--- config.mk ---
export PLATFORM = asap7
export DESIGN_NAME = mdu
export DESIGN_NICKNAME = d
export VERILOG_FILES = /design/src/rtl/mdu.sv
export SDC_FILE = /design/constraint.sdc
export NUM_CORES = 2
export LEC_CHECK = 0
export ABC_AREA = 1
export BUFFER_PORTS_ARGS = -buffer_cell BUFx2_ASAP7_75t_R
export CAP_MARGIN = 40
export CORE_MARGIN = 1.5
export CORE_UTILIZATION = 50
export CORNER = TC
export DETAILED_ROUTE_END_ITERATION = 8
export PLACE_DENSITY = 0.77
export SLEW_MARGIN = 5
export SYNTH_ARGS = -nofsm -noshare
export SYNTH_HDL_FRONTEND = slang
export SYNTH_SLANG_ARGS = --single-unit
export TNS_END_PERCENT = 5
--- constraint.sdc ---
# times in ps, capacitances in fF
create_clock -name clk -period 1630 [get_ports clk]
set_input_delay 81.5 -clock clk [delete_from_list [all_inputs] [get_ports clk]]
set_output_delay 81.5 -clock clk [all_outputs]
set_load 0.5 [all_outputs]
--- src/rtl/mdu.sv ---
// Multiply/divide unit with HI/LO registers: single-cycle MULT/MULTU and a
// 32-cycle restoring radix-2 DIV/DIVU that stalls the pipeline through busyE.
module mdu #(
    parameter int unsigned WIDTH = 32
) (
    input  logic             clk,
    input  logic             reset,
    input  logic             startE,
    input  logic [1:0]       opE,
    input  logic [WIDTH-1:0] srcaE,
    input  logic [WIDTH-1:0] srcbE,
    input  logic             flushE,
    input  logic             mthiE,
    input  logic             mtloE,
    output logic [WIDTH-1:0] hi,
    output logic [WIDTH-1:0] lo,
    output logic             busyE
);

    localparam int unsigned CntW = $clog2(WIDTH);

    typedef enum logic {StIdle, StDiv} state_e;

    state_e           state_q;
    logic [CntW-1:0]  cnt_q;
    logic [WIDTH-1:0] hi_q, lo_q;
    logic [WIDTH-1:0] rem_q, quo_q, dvsr_q;
    logic             neg_quo_q, neg_rem_q, dvz_q;

    logic             start_eff, move_eff;
    logic             is_div, is_signed, a_neg, b_neg;
    logic [WIDTH-1:0] a_mag, b_mag;
    logic [2*WIDTH-1:0] a_ext, b_ext, product;
    logic [WIDTH:0]   shifted, diff;
    logic             take;
    logic [WIDTH-1:0] rem_nxt, quo_nxt, quo_fin, rem_fin;

    assign busyE = (state_q == StDiv);
    assign hi    = hi_q;
    assign lo    = lo_q;

    always_comb begin
        start_eff = startE & ~flushE & ~busyE;
        // A start in the same cycle takes priority over an mthi/mtlo.
        move_eff  = ~flushE & ~busyE & ~start_eff;
        is_div    = opE[1];
        is_signed = ~opE[0];
        a_neg     = is_signed & srcaE[WIDTH-1];
        b_neg     = is_signed & srcbE[WIDTH-1];
        a_mag     = a_neg ? (~srcaE + 1'b1) : srcaE;
        b_mag     = b_neg ? (~srcbE + 1'b1) : srcbE;
        a_ext     = {{WIDTH{a_neg}}, srcaE};
        b_ext     = {{WIDTH{b_neg}}, srcbE};
        product   = a_ext * b_ext;
    end

    // One restoring step: shift in the next dividend bit, subtract if it fits.
    always_comb begin
        shifted = {rem_q, quo_q[WIDTH-1]};
        diff    = shifted - {1'b0, dvsr_q};
        take    = ~diff[WIDTH];
        rem_nxt = take ? diff[WIDTH-1:0] : shifted[WIDTH-1:0];
        quo_nxt = {quo_q[WIDTH-2:0], take};
        quo_fin = dvz_q ? '1 : (neg_quo_q ? (~quo_nxt + 1'b1) : quo_nxt);
        rem_fin = neg_rem_q ? (~rem_nxt + 1'b1) : rem_nxt;
    end

    always_ff @(posedge clk or posedge reset) begin
        if (reset) begin
            state_q   <= StIdle;
            cnt_q     <= '0;
            hi_q      <= '0;
            lo_q      <= '0;
            rem_q     <= '0;
            quo_q     <= '0;
            dvsr_q    <= '0;
            neg_quo_q <= 1'b0;
            neg_rem_q <= 1'b0;
            dvz_q     <= 1'b0;
        end else begin
            unique case (state_q)
                StIdle: begin
                    if (start_eff) begin
                        if (is_div) begin
                            state_q   <= StDiv;
                            cnt_q     <= '0;
                            rem_q     <= '0;
                            quo_q     <= a_mag;
                            dvsr_q    <= b_mag;
                            neg_quo_q <= a_neg ^ b_neg;
                            neg_rem_q <= a_neg;
                            dvz_q     <= (srcbE == '0);
                        end else begin
                            hi_q <= product[2*WIDTH-1:WIDTH];
                            lo_q <= product[WIDTH-1:0];
                        end
                    end else if (move_eff) begin
                        if (mthiE) hi_q <= srcaE;
                        if (mtloE) lo_q <= srcaE;
                    end
                end
                StDiv: begin
                    rem_q <= rem_nxt;
                    quo_q <= quo_nxt;
                    cnt_q <= cnt_q + 1'b1;
                    if (cnt_q == CntW'(WIDTH - 1)) begin
                        hi_q    <= rem_fin;
                        lo_q    <= quo_fin;
                        state_q <= StIdle;
                    end
                end
                default: state_q <= StIdle;
            endcase
        end
    end

endmodule

---- After elaboration in Yosys (flattened, before gate mapping) ----
Index checks and enable logic that the tools add are counted.
word-level totals
  register bits ........................... 169
  input bits .............................. 72
  output and inout port bits .............. 65
  logic and storage cells ................. 77
cells by class
  add/sub/neg operators ................... 6
  $mul .................................... 1
  eq/ne operators ......................... 8
  mux-type cells .......................... 31
  bitwise logic cells ..................... 16
  reductions and logical operators ........ 5
operators by type and width
  kind                                            count
  two-way mux 32 bit                              20
  one-hot mux 32 bit (2 select lines)             4
  adder 32 x 1 -> 32 bit (second input constant)  4
  NOT 32 bit                                      4
  multiplier 33 x 33 -> 64 bit                    1
  subtractor 33 x 32 -> 33 bit                    1
  logical NOT 32 bit                              1
  != test 3 bit (second input constant)           4
  two-way mux 5 bit                               2
  one-hot mux 5 bit (2 select lines)              1
  AND reduction 4 bit                             2
  AND 1 bit                                       6
  adder 5 x 1 -> 5 bit (second input constant)    1
  equality test 5 bit (second input constant)     1
  NOT 1 bit                                       5
  != test 2 bit (second input constant)           2
  two-way mux 1 bit                               3
  AND reduction 3 bit                             1
  != test 2 x 1 -> 1 bit (second input constant)  1
  one-hot mux 1 bit (2 select lines)              1
  AND reduction 2 bit                             1
  bitwise XOR 1 bit                               1

---- Logic depth before layout (Yosys ltp) ----
  depth in word-level cells ............... 8
  depth in mapped cells ................... 43
  depth with buffers taken out ............ 39

---- Least setup slack after synthesis ----
No wires, ideal clock.
  path type ............................... input to register
  from .................................... input srcaE[1]
  to ...................................... register hi_q[30] (netlist: hi[30])
  arrival time ............................ 1191.1 ps
  slack ................................... 415.4 ps
  cell stages on the path ................. 42
  path buffers ............................ 3
  cells stage by stage .................... BUFx2 BUFx2 BUFx2 AND2x2 XOR2x2 XOR2x2 FAx1 INVx1 FAx1 XOR2x2 XOR2x2 AND3x1 OR2x2 FAx1 AND2x2 AO21x1 FAx1 AOI22x1 [... 6 more ...] AND2x2 INVx1 AOI21x1 AO21x1 AO21x1 AO21x1 AO21x1 AO21x1 AO21x1 AND3x1 AOI21x1 INVx1 AO21x1 AOI21x1 OAI21x1 AO21x1 AO21x1 OAI21x1
between the ends
  word-level cells in the longest chain between the ends .. 4
ends and longest elaborated chain
  item                                 RTL line  RTL
  from (decl)                          10        input logic [WIDTH-1:0] srcaE,
  multiplier 33 x 33 -> 64 bit         54        product = a_ext * b_ext;
  two-way mux 32 bit                   84        if (is_div) begin
  two-way mux 32 bit                   83        if (start_eff) begin
  one-hot mux 32 bit (2 select lines)  81        unique case (state_q)
  to (signal assigned)                 94        hi_q <= product[2*WIDTH-1:WIDTH];
  to (signal assigned)                 98        if (mthiE) hi_q <= srcaE;
  to (signal assigned)                 107       hi_q <= rem_fin;
  to (decl)                            26        logic [WIDTH-1:0] hi_q, lo_q;
No other way between the ends. The select of a mux whose other input is x is not followed.
A chain may end at the register's enable or synchronous reset.

---- Final worst setup path ----
  from .................................... input srcbE[8]
  to ...................................... register hi_q[30] (netlist: hi[30])
between the ends
  word-level cells in the longest chain between the ends .. 4
ends and longest elaborated chain
  item                                 RTL line  RTL
  from (decl)                          11        input logic [WIDTH-1:0] srcbE,
  multiplier 33 x 33 -> 64 bit         54
  two-way mux 32 bit                   84
  two-way mux 32 bit                   83
  one-hot mux 32 bit (2 select lines)  81
No other way between the ends. The select of a mux whose other input is x is not followed.

==> summary.md <==
| Metric | Value |
|---|---|
| H-tree levels | `4` |
| Clock slew at reported path FFs | `14 ps` |
| Endpoints failing hold | `0` |
| Worst hold slack | `22.27 ps` |
| Via-per-instance ratio | `7.269` |
| DRT iter0 DRCs | `1429` |
| Top delay family on crit path | `compound AO/OA/AOI/OAI gates` |
| Number of nets in the layout | `8080` |
| Slew Limit Headroom | `0.1661` |
| Avg WL per Cell | `2.505 um` |
| Final Skew | `9.729 ps` |
| CP most frequent cell | `AO21x1` |
| Number of global-route vias before repair | `50.95k` |
| CP Buf/Inv Count | `5` |
| PortBufs | `roughly 140` |
| Hold Crit Class | `primary input to async pin` |
| Critical path type | `primary input to flip-flop` |
| DR vias | `~53k` |
| Clock sink total | `169` |
| Total negative setup slack | `0 ps` |
| Post-CTS Setup Bufs | `0` |
| Final worst slack | `366.8 ps` |
| # diodes | `0` |
| CTS tree | `done` |
| Finish-stage setup viols | `0` |
| Final Critical Period | `1263 ps` |
| # Max-Cap Violations | `0` |
| Sequential Area | `64.06 sq um` |
| Post-Route Utilization | `0.5149` |
| Detailed Route WL | `18.39 mm` |
| Post-DP HPWL | `between 10 and 15 mm` |
| Post-Syn Area | `around 740 sq um` |
| Fmax | `roughly 790 MHz` |
| Final Cycle Share | `0.7749` |
| Post-DRT Antenna Nets | `0` |
| CP required | `approximately 1700 ps` |
| Ports | `137` |
| Post-synth top flop | `DFFASRHQNx1` |
| Setup repair after global routing missed its margin | `no` |
| Most frequent cells in the layout | `2112 x INVx1, 1155 x AND2x2, 1033 x FAx1` |
| Core Footprint | `0.001462 sq mm` |
| Worst-Skew Late Latency | `~84 ps` |
| Global route total overflow | `0` |
| Fillers | `between 7k and 8k` |
| Max-slew violation count | `0` |
| RePlAce Congestion | `about 0.64` |
| Total GRT Usage | `0.1297` |
| Cell Rows | `141` |
| Worst-margin pin slew | `~270 ps` |
| Hold-fix buffers at CTS | `0` |
| First-pass GRT wire length | `28.10 mm` |
| Detailed-route DRC error count | `0` |
| Layout area overhead | `1.831%` |
| Max clock buf depth | `2` |
| Die Ht | `41.45 um` |
| Mean area per synthesized cell | `0.1062 sq um` |
| CP max-delay cell | `FAx1` |
| Netlist cell types | `49` |
| Pre-antenna DRT Iters | `5` |
| CP max stage delay | `95 ps` |
| Sequential fraction of the synthesis area | `0.08669` |
| Die area | `between 0.0015 and 0.002 sq mm` |
| CTS resizes | `0` |
| Pre-CTS setup slack | `around 300 ps` |
| Die width | `~41 um` |
| CTS Root Cell | `BUFx8` |
| YS warnings | `1` |
| Area taken by multi-input logic gates | `roughly 560 sq um` |
| TritonCTS Buffers | `17` |
| Largest net degree at the start of global routing | `between 90 and 100` |
| Maximum fanout along the worst path | `35` |
| Gate Count Post-Synth | `6959` |
| Synthesized flop and latch total | `169` |
| Most common cell after layout, fill and taps aside | `INVx1` |
| Fraction of registers with async set/reset | `1.000` |
| Initial core utilization | `0.5056` |
| CP Launch Type | `primary input` |
| Outcome | `complete, no violations` |
| Crit path DAT | `1320 ps` |
| CP endpoint kind | `flip-flop` |
| Ratio of cells with drive above 1 in the final layout | `0.2942` |
==> path summary, 6_finish.rpt <==
path                        endpoint  slack (ps)      start  cells past startpoint
setup / recovery              hi[30]         367   srcbE[8]                     35
hold / removal                lo[20]          22      reset                      2
setup reg to reg              hi[24]         799  dvsr_q[0]                     27
hold reg to reg                lo[3]          56      lo[3]                      1
max in group asynchronous  quo_q[23]        1404      reset                      4
min in group clk              hi[30]          46      mthiE                      4
==> final cells by class <==
cell class	instances	area share
clock buffer	21	0.008021
clock inverter	11	0.001666
inverter	2119	0.1234
multi-input combinational	4318	0.7389
sequential	169	0.08513
tap	353	0.01368
tie	169	0.009823
timing repair buffer	181	0.01941
==> cell families after synthesis <==
group | after synthesis | share of synthesized area
fa+ha+maj | 1042 | 0.2869
simple gates | 1943 | 0.2336
flops | 169 | 0.08669
buf+inv | 2471 | 0.1608
compound gates | 807 | 0.1175
xor+xnor | 526 | 0.1144
other cells | 1 | 0.00005919
==> worst register-to-register path, stage by stage (launching register included) <==
cell and delay (ps):
DFFASRHQNx1 74, INVx1 17, NAND2x1 16, INVx1 16, FAx1 34, OAI21x1 21
AOI21x1 22, AOI21x1 18, OAI21x1 23, AOI21x1 18, OAI21x1 25, AOI21x1 19
OAI21x1 32, NAND3x1 22, AOI21x1 42, NOR2x2 51, BUFx3 64, NAND2x1 37
OA21x2 28, INVx1 20, OR3x1 37, NOR2x1 30, AND3x1 45, NAND3x1 20
AND2x2 28, AOI21x1 16, OAI21x1 18, AOI21x1 15
==> per-layer routing <==
layer,up-vias,wire length [um],global-route usage,part of all wire
M5,27,720,0.02929,0.039
M2,30340,4976,0.2826,0.27
M7,-,7,0.0005801,0.00038
M4,517,3247,0.03966,0.18
M3,4916,9411,0.2790,0.51
M6,4,24,0.0003914,0.0013
M1,17560,-,-,-
==> synth_stat cells, types with 107 or more instances <==
cell type       n  area (sq um)
XOR2x2        406         65.11
AO21x1        321         28.08
BUFx2         345         25.15
XNOR2x2       109         17.48
AND3x1        108         9.448
NOR2x1        351         30.71
DFFASRHQNx1   169         64.06
NAND2x1       226         19.77
FAx1         1033         210.9
INVx1        2115         92.51
OA21x2        107         10.92
AND2x2       1155         101.0
==> stage by stage <==
stage / cell area [sq um] / cells
floorplan: 746.4 / 7127
detailed placement: 745.0 / 7308
finish: 752.6 / 7341
global route: 752.6 / 7341
CTS: 752.2 / 7340
global placement: 744.5 / 7307
==> flip-flops by register name, indices dropped and copies added, names as in the netlist <==
name       cells
rem_q         32
cnt_q          5
neg_rem_q      1
dvz_q          1
quo_q         32
hi            32
busyE          1
dvsr_q        32
neg_quo_q      1
lo            32
Power is not shown: default switching activity piles up to over one toggle a cycle in this logic, so the estimate is an artifact.
